The PDK used here is ASAP7 with modified .lib files: the timing, capacitance and power values were changed, while the .lef, .gds and wire RC files are unchanged. All results below are for the modified .lib, and differ from what the original PDK gives.

--- config.mk ---
export PLATFORM = asap7
export DESIGN_NAME = cache_control
export DESIGN_NICKNAME = d
export VERILOG_FILES = /design/src/rtl/cache_control.sv
export SDC_FILE = /design/constraint.sdc
export NUM_CORES = 1
export LEC_CHECK = 0
export BC_NLDM_LIB_FILES = /design/modified/asap7sc7p5t_AO_RVT_FF_nldm_211120.lib /design/modified/asap7sc7p5t_INVBUF_RVT_FF_nldm_220122.lib /design/modified/asap7sc7p5t_OA_RVT_FF_nldm_211120.lib /design/modified/asap7sc7p5t_SIMPLE_RVT_FF_nldm_211120.lib /design/modified/asap7sc7p5t_SEQ_RVT_FF_nldm_220123.lib
export BUFFER_PORTS_ARGS = -buffer_cell BUFx2_ASAP7_75t_R
export CORE_MARGIN = 1.2
export CORE_UTILIZATION = 26
export CORNER = BC
export DETAILED_ROUTE_END_ITERATION = 8
export SYNTH_ARGS = -nofsm -noshare
export SYNTH_HDL_FRONTEND = slang
export SYNTH_SLANG_ARGS = --single-unit
--- constraint.sdc ---
# times in ps, capacitances in fF
create_clock -name clk -period 380 [get_ports clk]
set_input_delay 76 -clock clk [delete_from_list [all_inputs] [get_ports clk]]
set_output_delay 76 -clock clk [all_outputs]
set_load 2 [all_outputs]
--- src/rtl/cache_control.sv ---
// cache_control: control FSM for a direct-mapped L1 cache (8 lines x 128 bits).
// Sequences the line arrays through hit, write-back and allocate. Handshakes with
// the CPU port and the physical-memory port. Keeps saturating hit/miss counters.
// Ports:
//   clk, rst_n                       clock, asynchronous active-low reset
//   cpu_read, cpu_write              CPU requests, held until cpu_resp
//   cpu_resp                         one-cycle completion pulse to the CPU
//   hit, line_valid, line_dirty      datapath status for the indexed line
//   pmem_resp                        physical memory done
//   pmem_read, pmem_write            physical memory line requests
//   load_data/tag/valid/dirty        array write enables
//   valid_in, dirty_in               values written to the valid/dirty arrays
//   data_sel                         0 = merge CPU write data, 1 = line from pmem
//   addr_sel                         0 = {cpu tag,index}, 1 = {stored tag,index}
//   busy                             FSM not idle
//   count_clr                        synchronous clear of both counters
//   hit_count, miss_count            saturating performance counters
// Control outputs are combinational from state and inputs, so a hit answers in
// the COMPARE cycle itself.
module cache_control #(
  parameter int unsigned COUNT_W = 16
) (
  input  logic               clk,
  input  logic               rst_n,
  input  logic               cpu_read,
  input  logic               cpu_write,
  output logic               cpu_resp,
  input  logic               hit,
  input  logic               line_valid,
  input  logic               line_dirty,
  input  logic               pmem_resp,
  output logic               pmem_read,
  output logic               pmem_write,
  output logic               load_data,
  output logic               load_tag,
  output logic               load_valid,
  output logic               load_dirty,
  output logic               valid_in,
  output logic               dirty_in,
  output logic               data_sel,
  output logic               addr_sel,
  output logic               busy,
  input  logic               count_clr,
  output logic [COUNT_W-1:0] hit_count,
  output logic [COUNT_W-1:0] miss_count
);

  typedef enum logic [1:0] {
    S_IDLE      = 2'd0,
    S_COMPARE   = 2'd1,
    S_WRITEBACK = 2'd2,
    S_ALLOCATE  = 2'd3
  } state_e;

  localparam logic [COUNT_W-1:0] CNT_MAX = '1;

  state_e               state_q, state_d;
  logic                 first_q, first_d;
  logic [COUNT_W-1:0]   hit_cnt_q, hit_cnt_d;
  logic [COUNT_W-1:0]   miss_cnt_q, miss_cnt_d;
  logic                 hit_inc, miss_inc;
  logic                 req;

  assign req = cpu_read | cpu_write;

  // State, first-pass flag and counters
  always_ff @(posedge clk or negedge rst_n) begin
    if (!rst_n) begin
      state_q    <= S_IDLE;
      first_q    <= 1'b0;
      hit_cnt_q  <= '0;
      miss_cnt_q <= '0;
    end else begin
      state_q    <= state_d;
      first_q    <= first_d;
      hit_cnt_q  <= hit_cnt_d;
      miss_cnt_q <= miss_cnt_d;
    end
  end

  // Next state and control outputs
  always_comb begin
    state_d    = state_q;
    cpu_resp   = 1'b0;
    pmem_read  = 1'b0;
    pmem_write = 1'b0;
    load_data  = 1'b0;
    load_tag   = 1'b0;
    load_valid = 1'b0;
    load_dirty = 1'b0;
    valid_in   = 1'b0;
    dirty_in   = 1'b0;
    data_sel   = 1'b0;
    addr_sel   = 1'b0;
    busy       = (state_q != S_IDLE);
    hit_inc    = 1'b0;
    miss_inc   = 1'b0;
    unique case (state_q)
      S_IDLE: begin
        if (req) state_d = S_COMPARE;
      end
      S_COMPARE: begin
        if (!req) begin
          state_d = S_IDLE;
        end else if (hit) begin
          cpu_resp = 1'b1;
          hit_inc  = 1'b1;
          state_d  = S_IDLE;
          // Read+write together is treated as a write
          if (cpu_write) begin
            load_data  = 1'b1;
            load_dirty = 1'b1;
            dirty_in   = 1'b1;
          end
        end else begin
          // Only the COMPARE entered from IDLE counts as a miss
          miss_inc = first_q;
          state_d  = (line_valid && line_dirty) ? S_WRITEBACK : S_ALLOCATE;
        end
      end
      S_WRITEBACK: begin
        pmem_write = 1'b1;
        addr_sel   = 1'b1;
        if (pmem_resp) state_d = S_ALLOCATE;
      end
      S_ALLOCATE: begin
        pmem_read = 1'b1;
        if (pmem_resp) begin
          load_data  = 1'b1;
          data_sel   = 1'b1;
          load_tag   = 1'b1;
          load_valid = 1'b1;
          valid_in   = 1'b1;
          load_dirty = 1'b1;
          state_d    = S_COMPARE;
        end
      end
      default: state_d = S_IDLE;
    endcase
  end

  // First-pass flag is high in a COMPARE cycle entered from IDLE
  always_comb begin
    first_d = (state_q == S_IDLE);
  end

  // Saturating counters; clear wins over a same-cycle increment
  always_comb begin
    hit_cnt_d  = hit_cnt_q;
    miss_cnt_d = miss_cnt_q;
    if (count_clr) begin
      hit_cnt_d  = '0;
      miss_cnt_d = '0;
    end else begin
      if (hit_inc && (hit_cnt_q != CNT_MAX))   hit_cnt_d  = hit_cnt_q + COUNT_W'(1);
      if (miss_inc && (miss_cnt_q != CNT_MAX)) miss_cnt_d = miss_cnt_q + COUNT_W'(1);
    end
  end

  assign hit_count  = hit_cnt_q;
  assign miss_count = miss_cnt_q;

endmodule

--- asap7_excerpts/config.mk ---
# From asap7/config.mk (excerpt)
# The design's config.mk overrides what is set with ?=.
export DONT_USE_CELLS          = *x1p*_ASAP7* *xp*_ASAP7*
export DONT_USE_CELLS          += SDF* ICG*
export IO_PLACER_H             ?= M4
export IO_PLACER_V             ?= M5
export MIN_ROUTING_LAYER       ?= M2
export MIN_CLK_ROUTING_LAYER   ?= M4
export MAX_ROUTING_LAYER       ?= M7
--- asap7_excerpts/tech.lef ---
# From asap7/lef/asap7_tech_1x_201209.lef (excerpt)
LAYER M1
  TYPE ROUTING ;
  DIRECTION VERTICAL ;
  PITCH 0.036 ;
  WIDTH 0.018 ;
END M1
LAYER M2
  TYPE ROUTING ;
  DIRECTION HORIZONTAL ;
  WIDTH 0.018 ;
  PITCH 0.045 0.036 ;
END M2
LAYER M3
  TYPE ROUTING ;
  DIRECTION VERTICAL ;
  PITCH 0.036 ;
  WIDTH 0.018 ;
END M3
LAYER M4
  TYPE ROUTING ;
  DIRECTION HORIZONTAL ;
  PITCH 0.048 ;
  WIDTH 0.024 ;
END M4
LAYER M5
  TYPE ROUTING ;
  DIRECTION VERTICAL ;
  PITCH 0.048 ;
  WIDTH 0.024 ;
END M5
LAYER M6
  TYPE ROUTING ;
  DIRECTION HORIZONTAL ;
  PITCH 0.064 ;
  WIDTH 0.032 ;
END M6
LAYER M7
  TYPE ROUTING ;
  DIRECTION VERTICAL ;
  PITCH 0.064 ;
  WIDTH 0.032 ;
  TYPE ROUTING ;
  DIRECTION VERTICAL ;
END M7
# From asap7/lef/asap7sc7p5t_28_R_1x_220121a.lef (excerpt)
SITE asap7sc7p5t
  CLASS CORE ;
  SIZE 0.054 BY 0.270 ;
END asap7sc7p5t
--- asap7_excerpts/setRC.tcl ---
# From asap7/setRC.tcl (excerpt)
# Resistance in kohm and capacitance in fF, per um of wire. Final timing uses extracted values instead.
set_layer_rc -layer M2 -resistance 4.62311E-02 -capacitance 1.84542E-01
set_layer_rc -layer M3 -resistance 3.63251E-02 -capacitance 1.53955E-01
set_layer_rc -layer M4 -resistance 2.03083E-02 -capacitance 1.89434E-01
set_layer_rc -layer M5 -resistance 1.93005E-02 -capacitance 1.71593E-01
set_layer_rc -layer M6 -resistance 1.18619E-02 -capacitance 1.76146E-01
set_layer_rc -layer M7 -resistance 1.25311E-02 -capacitance 1.47030E-01
set_wire_rc -signal -resistance 3.23151E-02 -capacitance 1.73323E-01
set_wire_rc -clock -resistance 5.13971E-02 -capacitance 1.44549E-01
--- asap7_excerpts/modified/cells.lib ---
/* modified .lib: these are not the original PDK's values */
/* An excerpt, not the whole library; the values are the modified ones that the flow read. It holds,
   for a selection of cell families, the type with the most total area after synthesis (run 1). Some
   cells of the worst setup path after synthesis (run 1) are included. Some of that path's arcs have
   their delay table, with only the index points near the path's slews and loads. Further tables are
   examples, with their first few index points only. Units and nominal conditions, the same in each
   file, are given once. Everything else is left out. */
/* /design/modified/asap7sc7p5t_AO_RVT_FF_nldm_211120.lib (modified) */
library (asap7sc7p5t_AO_RVT_FF_nldm_211120) {
  delay_model : table_lookup;
  capacitive_load_unit (1,ff);
  leakage_power_unit : "1pW";
  time_unit : "1ps";
  voltage_unit : "1V";
  nom_voltage : 0.77;
  lu_table_template (delay_template_7x7_x1) {
    variable_1 : input_net_transition;
    variable_2 : total_output_net_capacitance;
  }
  cell (AOI21x1_ASAP7_75t_R) {
    area : 0.11664;
    leakage_power () {
      value : 117.149;
    }
    pin (Y) {
      direction : output;
      function : "(!A1 * !B) + (!A2 * !B)";
      timing () {
        related_pin : "A1";
        timing_sense : negative_unate;
        timing_type : combinational;
        cell_rise (delay_template_7x7_x1) {
          index_1 ("5, 10");
          index_2 ("0.36, 0.72");
          values ( \
            "4.41642, 5.18323", \
            "5.11218, 5.96464" \
          );
        }
      }
    }
    pin (A1) {
      direction : input;
      capacitance : 0.929842;
    }
    pin (A2) {
      direction : input;
      capacitance : 0.817327;
    }
    pin (B) {
      direction : input;
      capacitance : 0.931215;
    }
  }
}
/* /design/modified/asap7sc7p5t_INVBUF_RVT_FF_nldm_220122.lib (modified) */
library (asap7sc7p5t_INVBUF_RVT_FF_nldm_211120) {
  lu_table_template (delay_template_7x7_x1) {
    variable_1 : input_net_transition;
    variable_2 : total_output_net_capacitance;
  }
  power_lut_template (power_template_7x7_x1) {
    variable_1 : input_transition_time;
    variable_2 : total_output_net_capacitance;
  }
  cell (BUFx2_ASAP7_75t_R) {
    area : 0.0729;
    leakage_power () {
      value : 183.525;
    }
    pin (Y) {
      direction : output;
      function : "A";
    }
    pin (A) {
      direction : input;
      capacitance : 0.455863;
    }
  }
  cell (BUFx3_ASAP7_75t_R) {
    area : 0.08748;
    pin (Y) {
      direction : output;
      function : "A";
      timing () {
        related_pin : "A";
        timing_sense : positive_unate;
        timing_type : combinational;
        cell_fall (delay_template_7x7_x1) {
          index_1 ("10, 20, 40");
          index_2 ("1.44, 2.88, 5.76");
          values ( \
            "18.7533, 20.9451, 24.6301", \
            "22.948, 25.1346, 28.8266", \
            "29.1814, 31.5432, 35.3989" \
          );
        }
      }
    }
    pin (A) {
      direction : input;
      capacitance : 0.547875;
    }
  }
  cell (INVx1_ASAP7_75t_R) {
    area : 0.04374;
    leakage_power () {
      value : 36.5301;
    }
    pin (Y) {
      direction : output;
      function : "!A";
      timing () {
        related_pin : "A";
        timing_sense : negative_unate;
        timing_type : combinational;
        cell_rise (delay_template_7x7_x1) {
          index_1 ("5, 10");
          index_2 ("0.72, 1.44");
          values ( \
            "5.25102, 7.24765", \
            "6.74533, 8.94786" \
          );
        }
      }
      internal_power () {
        related_pin : "A";
        rise_power (power_template_7x7_x1) {
          index_1 ("5, 10, 20");
          index_2 ("0.72, 1.44, 2.88");
          values ( \
            "0.159236, 0.163999, 0.167906", \
            "0.153317, 0.156183, 0.159084", \
            "0.155385, 0.156505, 0.157439" \
          );
        }
      }
    }
    pin (A) {
      direction : input;
      capacitance : 0.622182;
    }
  }
}
/* /design/modified/asap7sc7p5t_OA_RVT_FF_nldm_211120.lib (modified) */
library (asap7sc7p5t_OA_RVT_FF_nldm_211120) {
  lu_table_template (delay_template_7x7_x1) {
    variable_1 : input_net_transition;
    variable_2 : total_output_net_capacitance;
  }
  cell (OAI21x1_ASAP7_75t_R) {
    area : 0.11664;
    leakage_power () {
      value : 116.3;
    }
    pin (Y) {
      direction : output;
      function : "(!A1 * !A2) + (!B)";
      timing () {
        related_pin : "A1";
        timing_sense : negative_unate;
        timing_type : combinational;
        cell_rise (delay_template_7x7_x1) {
          index_1 ("5, 10");
          index_2 ("0.72, 1.44");
          values ( \
            "6.328, 7.91823", \
            "7.5775, 9.14278" \
          );
        }
      }
    }
    pin (A1) {
      direction : input;
      capacitance : 1.04094;
    }
    pin (A2) {
      direction : input;
      capacitance : 0.906293;
    }
    pin (B) {
      direction : input;
      capacitance : 1.15827;
    }
  }
}
/* /design/modified/asap7sc7p5t_SIMPLE_RVT_FF_nldm_211120.lib (modified) */
library (asap7sc7p5t_SIMPLE_RVT_FF_nldm_250407) {
  lu_table_template (delay_template_7x7) {
    variable_1 : input_net_transition;
    variable_2 : total_output_net_capacitance;
  }
  power_lut_template (power_template_7x7) {
    variable_1 : input_transition_time;
    variable_2 : total_output_net_capacitance;
  }
  cell (AND2x2_ASAP7_75t_R) {
    area : 0.08748;
    cell_leakage_power : 149.879;
    leakage_power () {
      value : 149.879;
    }
    pin (Y) {
      direction : output;
      function : "(A * B)";
      timing () {
        related_pin : "B";
        timing_sense : positive_unate;
        timing_type : combinational;
        cell_rise (delay_template_7x7) {
          index_1 ("5, 10, 20");
          index_2 ("1.44, 2.88, 5.76");
          values ( \
            "14.6981, 17.2346, 21.5959", \
            "16.1675, 18.693, 23.0678", \
            "18.8607, 21.3849, 25.7805" \
          );
        }
      }
    }
    pin (A) {
      direction : input;
      capacitance : 0.441111;
    }
    pin (B) {
      direction : input;
      capacitance : 0.450069;
    }
  }
  cell (NAND2x1_ASAP7_75t_R) {
    area : 0.08748;
    cell_leakage_power : 82.5158;
    leakage_power () {
      value : 82.5158;
    }
    pin (Y) {
      direction : output;
      function : "(!A) + (!B)";
      timing () {
        related_pin : "A";
        timing_sense : negative_unate;
        timing_type : combinational;
        cell_rise (delay_template_7x7) {
          index_1 ("5, 10");
          index_2 ("0.72, 1.44");
          values ( \
            "6.7468, 8.48876", \
            "8.17276, 9.92513" \
          );
        }
      }
    }
    pin (A) {
      direction : input;
      capacitance : 1.00345;
    }
    pin (B) {
      direction : input;
      capacitance : 1.00491;
    }
  }
  cell (NOR2x1_ASAP7_75t_R) {
    area : 0.08748;
    cell_leakage_power : 80.2776;
    leakage_power () {
      value : 80.2776;
    }
    pin (Y) {
      direction : output;
      function : "(!A * !B)";
      timing () {
        related_pin : "A";
        timing_sense : negative_unate;
        timing_type : combinational;
        cell_rise (delay_template_7x7) {
          index_1 ("5, 10");
          index_2 ("0.72, 1.44, 2.88");
          values ( \
            "5.28561, 6.75721, 9.63547", \
            "6.23502, 7.75359, 10.6463" \
          );
        }
      }
    }
    pin (A) {
      direction : input;
      capacitance : 1.05676;
    }
    pin (B) {
      direction : input;
      capacitance : 1.07106;
    }
  }
  cell (OR3x1_ASAP7_75t_R) {
    area : 0.08748;
    cell_leakage_power : 90.2803;
    leakage_power () {
      value : 90.2803;
    }
    pin (Y) {
      direction : output;
      function : "(A) + (B) + (C)";
    }
    pin (A) {
      direction : input;
      capacitance : 0.62101;
    }
    pin (B) {
      direction : input;
      capacitance : 0.582528;
    }
    pin (C) {
      direction : input;
      capacitance : 0.613955;
    }
  }
  cell (OR5x1_ASAP7_75t_R) {
    area : 0.11664;
    pin (Y) {
      direction : output;
      function : "(A) + (B) + (C) + (D) + (E)";
      timing () {
        related_pin : "D";
        timing_sense : positive_unate;
        timing_type : combinational;
        cell_fall (delay_template_7x7) {
          index_1 ("10, 20, 40");
          index_2 ("0.72, 1.44, 2.88, 5.76");
          values ( \
            "37.3801, 41.0967, 47.115, 57.0642", \
            "39.3145, 43.031, 49.0458, 58.9969", \
            "42.5788, 46.3291, 52.3772, 62.3374" \
          );
        }
      }
      timing () {
        related_pin : "E";
        timing_sense : positive_unate;
        timing_type : combinational;
        cell_fall (delay_template_7x7) {
          index_1 ("10, 20, 40");
          index_2 ("0.72, 1.44, 2.88, 5.76");
          values ( \
            "37.8424, 41.548, 47.5881, 57.5267", \
            "39.544, 43.2526, 49.2843, 59.208", \
            "42.3259, 46.0518, 52.0897, 62.0504" \
          );
        }
      }
    }
    pin (A) {
      direction : input;
      capacitance : 0.538973;
    }
    pin (B) {
      direction : input;
      capacitance : 0.496354;
    }
    pin (C) {
      direction : input;
      capacitance : 0.49445;
    }
    pin (D) {
      direction : input;
      capacitance : 0.494836;
    }
    pin (E) {
      direction : input;
      capacitance : 0.533567;
    }
  }
  cell (TIEHIx1_ASAP7_75t_R) {
    area : 0.04374;
    cell_leakage_power : 1.48754;
    leakage_power () {
      value : 1.48754;
    }
    pin (H) {
      direction : output;
      function : "1";
    }
  }
  cell (XNOR2x2_ASAP7_75t_R) {
    area : 0.16038;
    cell_leakage_power : 262.421;
    leakage_power () {
      value : 262.421;
    }
    pin (Y) {
      direction : output;
      function : "(A * B) + (!A * !B)";
      timing () {
        related_pin : "B";
        timing_sense : non_unate;
        timing_type : combinational;
        cell_rise (delay_template_7x7) {
          index_1 ("10, 20, 40");
          index_2 ("1.44, 2.88");
          values ( \
            "25.8801, 28.5768", \
            "29.0149, 31.7099", \
            "33.301, 35.9987" \
          );
        }
      }
      internal_power () {
        related_pin : "B";
        rise_power (power_template_7x7) {
          index_1 ("5, 10, 20");
          index_2 ("1.44, 2.88");
          values ( \
            "1.51189, 1.53575", \
            "1.49744, 1.51988", \
            "1.48869, 1.51157" \
          );
        }
      }
    }
    pin (A) {
      direction : input;
      capacitance : 1.03895;
    }
    pin (B) {
      direction : input;
      capacitance : 0.973766;
    }
  }
}
/* /design/modified/asap7sc7p5t_SEQ_RVT_FF_nldm_220123.lib (modified) */
library (asap7sc7p5t_SEQ_RVT_FF_nldm_220123) {
  lu_table_template (delay_template_7x7) {
    variable_1 : input_net_transition;
    variable_2 : total_output_net_capacitance;
  }
  power_lut_template (passive_power_template_7x1) {
    variable_1 : input_transition_time;
  }
  cell (DFFASRHQNx1_ASAP7_75t_R) {
    area : 0.37908;
    leakage_power () {
      value : 268.846;
    }
    pin (QN) {
      direction : output;
      function : "IQN";
      timing () {
        related_pin : "CLK";
        timing_sense : non_unate;
        timing_type : rising_edge;
        cell_fall (delay_template_7x7) {
          index_1 ("5, 10, 20");
          index_2 ("1.44, 2.88, 5.76");
          values ( \
            "52.1685, 60.316, 72.743", \
            "54.1515, 62.2999, 74.7231", \
            "57.7583, 65.9178, 78.3417" \
          );
        }
      }
    }
    pin (CLK) {
      direction : input;
      capacitance : 0.488057;
      internal_power () {
        when : "(!D * !RESETN * !SETN * !QN)";
        rise_power (passive_power_template_7x1) {
          index_1 ("5, 10, 20");
          values ( \
            "0.27429, 0.270321, 0.266477" \
          );
        }
      }
    }
    pin (D) {
      direction : input;
      capacitance : 0.604726;
    }
    pin (RESETN) {
      direction : input;
      capacitance : 0.778822;
    }
    pin (SETN) {
      direction : input;
      capacitance : 1.12953;
    }
    ff (IQN,IQNN) {
      clear : "!SETN";
      clocked_on : "CLK";
      next_state : "!D";
      preset : "!RESETN";
    }
  }
}
# results with the modified .lib
Cells and area after synthesis (run 1), for the excerpt's cell types
Instances and area: DFFASRHQNx1 (number 35, area 13.268 um^2); INVx1 (number 40, area 1.750 um^2); XNOR2x2 (number 10, area 1.604 um^2); OR3x1 (number 17, area 1.487 um^2); BUFx2 (number 16, area 1.166 um^2); AND2x2 (number 13, area 1.137 um^2); OAI21x1 (number 8, area 0.933 um^2); AOI21x1 (number 7, area 0.816 um^2); OR5x1 (number 7, area 0.816 um^2); NOR2x1 (number 7, area 0.612 um^2); NAND2x1 (number 4, area 0.350 um^2); BUFx3 (number 1, area 0.087 um^2); TIEHIx1 (number 1, area 0.044 um^2); other types (12) (number 54, area 5.584 um^2); all cells (number 220, area 29.656 um^2).

Worst setup path after synthesis (run 1), arc by arc
Ideal clock, no wire load.

Path type: reg2reg. Launch clock arrival: 0.0 ps.

Arcs: DFFASRHQNx1 (arc CLK->QN, transitions rise->fall, input slew 0.0 ps, load 2.74 fF, cell delay 57.5 ps); OR5x1 (arc D->Y, transitions fall->fall, input slew 33.6 ps, load 2.02 fF, cell delay 47.7 ps); OR5x1 (arc E->Y, transitions fall->fall, input slew 21.6 ps, load 0.55 fF, cell delay 38.9 ps); BUFx3 (arc A->Y, transitions fall->fall, input slew 12.2 ps, load 5.14 fF, cell delay 24.7 ps); OR5x1 (arc E->Y, transitions fall->fall, input slew 16.1 ps, load 2.26 fF, cell delay 46.0 ps); XNOR2x2 (arc B->Y, transitions fall->rise, input slew 23.2 ps, load 0.45 fF, cell delay 27.9 ps); AND2x2 (arc B->Y, transitions rise->rise, input slew 7.5 ps, load 0.60 fF, cell delay 14.0 ps).

Arrival time: 256.7 ps. Required time: 361.1 ps. Slack: 104.4 ps.

# results with the modified .lib
==> results by group, run 1 <==
Logic synthesis
  • Synth Flop Type: DFFASRHQNx1
  • Synth Cell Area: 29.7 um^2
  • Avg Cell Area, Syn: 0.135 um^2
  • Flops & latches, synth: 35
  • Post-synthesis async set-or-reset flop share: 100%
  • Syn. warnings: 1
  • Synth cell count leaders: 40 x INVx1, 35 x DFFASRHQNx1, 17 x OR3x1
  • Synth area leaders: DFFASRHQNx1 45%, INVx1 5.9%, XNOR2x2 5.4%
  • Sequential share of the synthesized area: 44.7%
  • Top-count cell post-synth: INVx1
  • Synth area leader: DFFASRHQNx1
  • Cells after synthesis: 220
  • Post-synth top area share: 44.7%
  • Synth unique cells: 25

Timing
  • Clock Skew: 4.50 ps
  • Unrepaired setup endpoints after global routing: no
  • Setup WS post-layout: 76.3 ps
  • Fin. Hold Viols: 0
  • Final hold slack: 37.3 ps
  • F_max: 3.29 GHz
  • Setup TNS: 0 ps
  • Fin. max-slew vios: 0
  • Final setup viols: 0
  • Fin crit share: 79.9%
  • Slew margin rel.: 53.2%
  • Final worst path period need: 304 ps
  • Worst-Margin Slew: 150 ps

Critical path
  • Worst EP required: 304 ps
  • Worst endpoint data arrival time: 228 ps
  • R2r worst-path depth: 5
  • Worst setup SP type: register
  • R2R setup slack: 91 ps
  • Critical path capture point type: primary output
  • RR Startpoint: hit_count[1]$_DFFE_PN0P_
  • Setup Crit Path Kind: reg2out
  • Max FO, Critical Path: 7
  • Reg-to-Reg End: hit_count[9]$_DFFE_PN0P_

Job
  • MaxCap Viol Count: 0

Global routing
  • Global-route wire length before repair: 978 um
  • Vias in the first global route: 2,056
  • GRT Residual Overflow: 0
  • GRT Overall Usage: 4.53%
  • Largest net degree at the start of global routing: 36

Clock network
  • CTS Buf Count: 5
  • Clk buf depth: 2
  • CTS Root Cell: BUFx2
  • Clock-pin slew on the worst setup and hold paths: 32 ps
  • Postcts setup bufs: 0
  • Post-CTS Resized: 0
  • CTS tree: done
  • H-tree levels: 2
  • Hold-fix buffers, CTS: 0
  • Worst skew pair latency: 51 ps
  • CTS sink count: 35

Pwr
  • Static leakage: 27.2 nW
  • VDD IR max: 1.83 mV
  • PD cells: 6900 nW/um^2

Die
  • Die height: 13.1 um
  • Rows: 38
  • Io pins: 53
  • DIE AREA: 171 um^2
  • Core Region: 109 um^2
  • Die X: 13.1 um
  • Initial Util: 27.3%

Final layout
  • # nets final: 304
  • Layout fillers: 561
  • Share of cells above drive strength 1: 35.8%
  • Area Overhead vs Synth: 23.1%
  • # diodes: 0
  • Final Instance Area: 36.5 um^2
  • Post-Route Utilization: 33.6%

Placement
  • Placed instance area: 35.8 um^2
  • Detailed Place HPWL: 472 um
  • IO buf count: 52
  • Dpl ws: 97.9 ps
  • GP Congestion: 0.533

Detailed routing
  • WL final: 609 um
  • Drt pass-1 iters: 3
  • Final ANT Viol Nets: 0
  • DR iter-0 viols: 43
  • Vias: 2,134
  • Routed WL per cell: 1.64 um
  • DRC: 0
  • DR vias/cell: 5.74

Hold path
  • Min-Delay Path Depth: 2
  • Hold Startpoint: count_clr
  • Worst Hold Class: in2reg
  • Hold endpoint: miss_count[15]$_DFFE_PN0P_

Run status
  • Outcome: finished clean
## power by group
part           switching (mW)  internal (mW)
Clock                  0.0449         0.0439
Combinational          0.0428         0.0349
Sequential             0.0112         0.0740
## area by class of cell
cell class                 count  area [um^2]  area share, %
multi-input combinational    126         13.2           36.1
tap                           76         2.22           6.07
timing repair buffer          52         3.79           10.4
tie                           35         1.53           4.19
clock buffer                   8        0.758           2.08
inverter                      40         1.75           4.79
sequential                    35         13.3           36.3
## cells by family (layout without fill, tap and decap cells)
| kind of cell | count (synthesis) | in the layout | share of synthesized area (%) |
|---|---|---|---|
| and+or+nand+nor | 83 | 83 | 26.6 |
| buffers and inverters | 58 | 100 | 10.6 |
| DFF | 35 | 35 | 44.7 |
| AOI/OAI and AO/OA | 33 | 33 | 12.4 |
| xor gates and xnor gates | 10 | 10 | 5.41 |
| other | 1 | 35 | 0.147 |
## worst max-delay path, stage by stage (launching register included)
cell and delay [ps]:
DFFASRHQNx1 81, INVx1 27, AND4x1 28, OR2x2 19, BUFx2 21
## per-stage QoR
step,total power [mW],instances
2_1_floorplan,0.147,254
3_3_place_gp,0.164,364
3_5_place_dp,0.165,364
4_1_cts,0.254,372
5_1_grt,0.262,372
6_report,0.252,372
## routing by layer
layer / track usage (%) / part of all wire (%) / up-vias / routed length [um]
M1: - / - / 834 / -
M2: 9.54 / 39 / 1166 / 238
M3: 8.60 / 45 / 112 / 277
M4: 2.37 / 11 / 22 / 68
M5: 1.76 / 4.1 / 0 / 25
M6: 0 / 0 / 0 / 0
M7: 0 / 0 / - / 0
## worst max path at each step
stage | start | to | slack (ps) | cells after the start
after CTS | state_q[0]$_DFFE_PN0P_ | load_dirty | 75 | 4
after global placement | hit_count[1]$_DFFE_PN0P_ | hit_count[9]$_DFFE_PN0P_ | 100 | 5
final | state_q[0]$_DFFE_PN0P_ | load_dirty | 76 | 4
after global routing | state_q[0]$_DFFE_PN0P_ | load_dirty | 67 | 4
after floorplan | hit_count[1]$_DFFE_PN0P_ | hit_count[9]$_DFFE_PN0P_ | 104 | 6
after detailed placement | hit_count[1]$_DFFE_PN0P_ | hit_count[9]$_DFFE_PN0P_ | 98 | 5
## cells in the final DEF (no fill, tap or decap), drive strengths merged
master      n
BUF        60
INV        40
DFFASRHQN  35
TIEHI      35
OR3        19
AND2       13
XNOR2      10
OR2         9
OR4         9
AND3        9
OAI21       8
NOR2        7
OR5         7
OA211       7
AOI21       7
AO21        5
OA21        5
NAND2       4
AND4        3
NOR3        2
AOI211      1
AND5        1
## state kept, by name, indices dropped and copies added, names as in the netlist
name and count:
first_q 1, state_q 2, hit_count 16, miss_count 16
No activity file was read; power rests on OpenSTA's default activity.
==> run 2, diff against run 1 <==
--- a/config.mk
+++ b/config.mk
@@ -5,6 +5,7 @@
 export SDC_FILE = /design/constraint.sdc
 export NUM_CORES = 1
 export LEC_CHECK = 0
+export ABC_AREA = 1
 export BC_NLDM_LIB_FILES = /design/modified/asap7sc7p5t_AO_RVT_FF_nldm_211120.lib /design/modified/asap7sc7p5t_INVBUF_RVT_FF_nldm_220122.lib /design/modified/asap7sc7p5t_OA_RVT_FF_nldm_211120.lib /design/modified/asap7sc7p5t_SIMPLE_RVT_FF_nldm_211120.lib /design/modified/asap7sc7p5t_SEQ_RVT_FF_nldm_220123.lib
 export BUFFER_PORTS_ARGS = -buffer_cell BUFx2_ASAP7_75t_R
 export CORE_MARGIN = 1.2
==> constraint.sdc (replaced) <==
# times in ps, capacitances in fF
create_clock -name clk -period 300 [get_ports clk]
set_input_delay 60 -clock clk [delete_from_list [all_inputs] [get_ports clk]]
set_output_delay 60 -clock clk [all_outputs]
set_load 2 [all_outputs]
# results with the modified .lib
==> run 2 against run 1 <==
Effect of this change:
- global-route usage grew 0.15 points
- core utilization shrank 2.8 points
- count of clock-buffer cells in the layout is the same
- worst hold slack lost 21 ps
- non-clock buffer count grew 2
- critical path type unchanged
- critical endpoint is now cpu_resp
==> results by group, run 2 <==
Run status
  • Outcome: finished clean

Critical path
  • Worst endpoint data arrival time: 219 ps (-8 ps)
  • Worst EP required: 240 ps (-64 ps)
  • Setup Crit Path Kind: reg2out
  • Worst setup SP type: register
  • Max FO, Critical Path: 6 (-1)
  • Critical path capture point type: primary output

Logic synthesis
  • Top-count cell post-synth: NOR2x1
  • Synth cell count leaders: 82 x NOR2x1, 67 x INVx1, 51 x AOI21x1
  • Cells after synthesis: 360 (+64%)
  • Avg Cell Area, Syn: 0.121 um^2 (-10%)
  • Syn. warnings: 1 (unchanged)
  • Flops & latches, synth: 35 (unchanged)
  • Synth Flop Type: DFFASRHQNx1
  • Sequential share of the synthesized area: 30.4% (-14 points)
  • Post-synth top area share: 30.4% (-14 points)
  • Synth area leader: DFFASRHQNx1
  • Synth Cell Area: 43.7 um^2 (+47%)
  • Post-synthesis async set-or-reset flop share: 100% (unchanged)
  • Synth unique cells: 23 (-8.0%)
  • Synth area leaders: DFFASRHQNx1 30%, NOR2x1 16%, AOI21x1 14%

Pwr
  • PD cells: 10,500 nW/um^2 (+52%)
  • VDD IR max: 2.67 mV (+46%)
  • Static leakage: 34.7 nW (+28%)

Die
  • Rows: 47 (+24%)
  • Initial Util: 26.7% (-0.65 points)
  • Io pins: 53 (unchanged)
  • DIE AREA: 236 um^2 (+38%)
  • Die height: 15.4 um (+17%)
  • Core Region: 164 um^2 (+51%)
  • Die X: 15.4 um (+17%)

Placement
  • IO buf count: 52 (unchanged)
  • Dpl cells: 522 (+43%)
  • Detailed Place HPWL: 677 um (+43%)
  • GP Congestion: 0.530 (-0.62%)

Final layout
  • Area Overhead vs Synth: 15.6%
  • Highest-count cells in the layout ignoring fill and taps: 82 x NOR2x1, 67 x INVx1, 52 x BUFx2
  • # nets final: 444 (+46%)
  • Share of cells above drive strength 1: 20.9% (-15 points)
  • Most common cell after layout, fill and taps aside: NOR2x1
  • # diodes: 0 (unchanged)
  • Fin cells: 530 (+42%)

Clock network
  • CTS Root Cell: BUFx4
  • Clk buf depth: 2 (unchanged)
  • CTS tree: done
  • H-tree levels: 2 (unchanged)
  • Postcts setup bufs: 0 (unchanged)
  • Worst skew pair latency: 58 ps (+7 ps)
  • Hold-fix buffers, CTS: 0 (unchanged)
  • Clock-pin slew on the worst setup and hold paths: 23 ps (-8 ps)
  • CTS sink count: 35 (unchanged)
  • Post-CTS Resized: 0 (unchanged)
  • CTS Buf Count: 5 (unchanged)

Job
  • MaxCap Viol Count: 0 (unchanged)

Timing
  • Final worst path period need: 279 ps
  • Clock Skew: 3.75 ps (-0.745 ps)
  • Worst-Margin Slew: 155 ps (+5.44 ps)
  • Final setup viols: 0 (unchanged)
  • Slew margin rel.: 51.5% (-1.7 points)
  • Unrepaired setup endpoints after global routing: no
  • Fin. Hold Viols: 0 (unchanged)
  • F_max: 3.58 GHz
  • Fin crit share: 93.1%
  • Fin. max-slew vios: 0 (unchanged)
  • Setup TNS: 0 ps (unchanged)

Global routing
  • Largest net degree at the start of global routing: 36 (unchanged)
  • Global-route wire length before repair: 1410 um (+44%)
  • GRT Residual Overflow: 0 (unchanged)
  • Vias in the first global route: 2,885 (+40%)
  • GRT Overall Usage: 4.68% (+0.15 points)

Detailed routing
  • DR vias/cell: 5.62 (-2.1%)
  • Drt pass-1 iters: 3 (unchanged)
  • M2 Routed Length: 334 um (+40%)
  • Routed WL per cell: 1.60 um (-2.0%)
  • Vias: 2,976 (+39%)
  • M3 routed WL: 410 um (+48%)
  • M4 WL: 67 um (-1.5%)
  • WL final: 850 um (+40%)
  • Final ANT Viol Nets: 0 (unchanged)
  • DR iter-0 viols: 86 (+100%)
  • DRC: 0 (unchanged)

Hold path
  • Worst Hold Class: in2reg
==> run 2: metal layers <==
metal  track usage [%]  vias up  share of wire [%]
M1                   -     1195                  -
M2                10.6     1599                 39
M3                9.02      140                 48
M4                1.93       40                7.9
M5                1.27        2                4.4
M6                   0        0                  0
M7                   0        -                  0
==> run 2: area by class of cell <==
cell class / instances / area [um^2]
Sequential cell: 35 / 13.3
Inverter: 72 / 3.24
Tie cell: 35 / 1.53
Tap cell: 94 / 2.74
Timing Repair Buffer: 54 / 3.97
Multi-Input combinational cell: 232 / 24.5
Clock buffer: 8 / 1.25
Fill cell: 801 / 113
==> run 2: where the power goes <==
| group | total [mW] | leakage (nW) | switching [mW] | internal [mW] |
|---|---|---|---|---|
| Clock | 0.177 | 2.34 | 0.0653 | 0.111 |
| Sequential | 0.144 | 5.20 | 0.0254 | 0.119 |
| Combinational | 0.209 | 27.2 | 0.128 | 0.0812 |
| Total | 0.530 | 34.7 | 0.218 | 0.312 |
==> run 2: metrics by stage <==
step	util, %	hold WS [ps]	worst slack (ps)	instance area (um^2)	power (mW)
detailed placement	30.1	48.9	84.7	49.2	0.359
global placement	30.1	48.6	85.6	49.2	0.358
finish	30.8	15.9	20.8	50.5	0.530
global route	30.8	13.1	11.4	50.5	0.554
CTS	30.8	13.9	19.7	50.5	0.537
floorplan	-	38.2	99.6	45.2	0.339
==> run 2: worst max-delay path: stages, from the launching register on <==
cell	delay, ps
DFFASRHQNx1	78
INVx3	12
NAND2x1	11
NOR2x1	13
INVx2	11
NOR2x2	10
BUFx2	24
==> run 2: cells by family (layout without fill, tap and decap cells) <==
| family | after synthesis | after routing | synth area share (%) |
|---|---|---|---|
| flip-flops | 35 | 35 | 30.4 |
| XOR/XNOR | 3 | 3 | 1.10 |
| buffers and inverters | 92 | 134 | 13.4 |
| AO/OA/AOI/OAI | 72 | 72 | 20.0 |
| AND/OR/NAND/NOR | 157 | 157 | 35.0 |
| other | 1 | 35 | 0.100 |
==> run 2: final timing paths <==
kind | startpoint | to | slack (ps) | cells after the start
hold reg to reg | hit_count[2]$_DFFE_PN0P_ | hit_count[2]$_DFFE_PN0P_ | 49 | 1
hold / removal | hit | state_q[1]$_DFFE_PN0P_ | 16 | 3
max in group asynchronous | rst_n | miss_count[10]$_DFFE_PN0P_ | 245 | 1
setup / recovery | state_q[0]$_DFFE_PN0P_ | cpu_resp | 21 | 6
min in group asynchronous | rst_n | hit_count[15]$_DFFE_PN0P_ | 25 | 1
setup reg to reg | miss_count[4]$_DFFE_PN0P_ | miss_count[12]$_DFFE_PN0P_ | 81 | 6
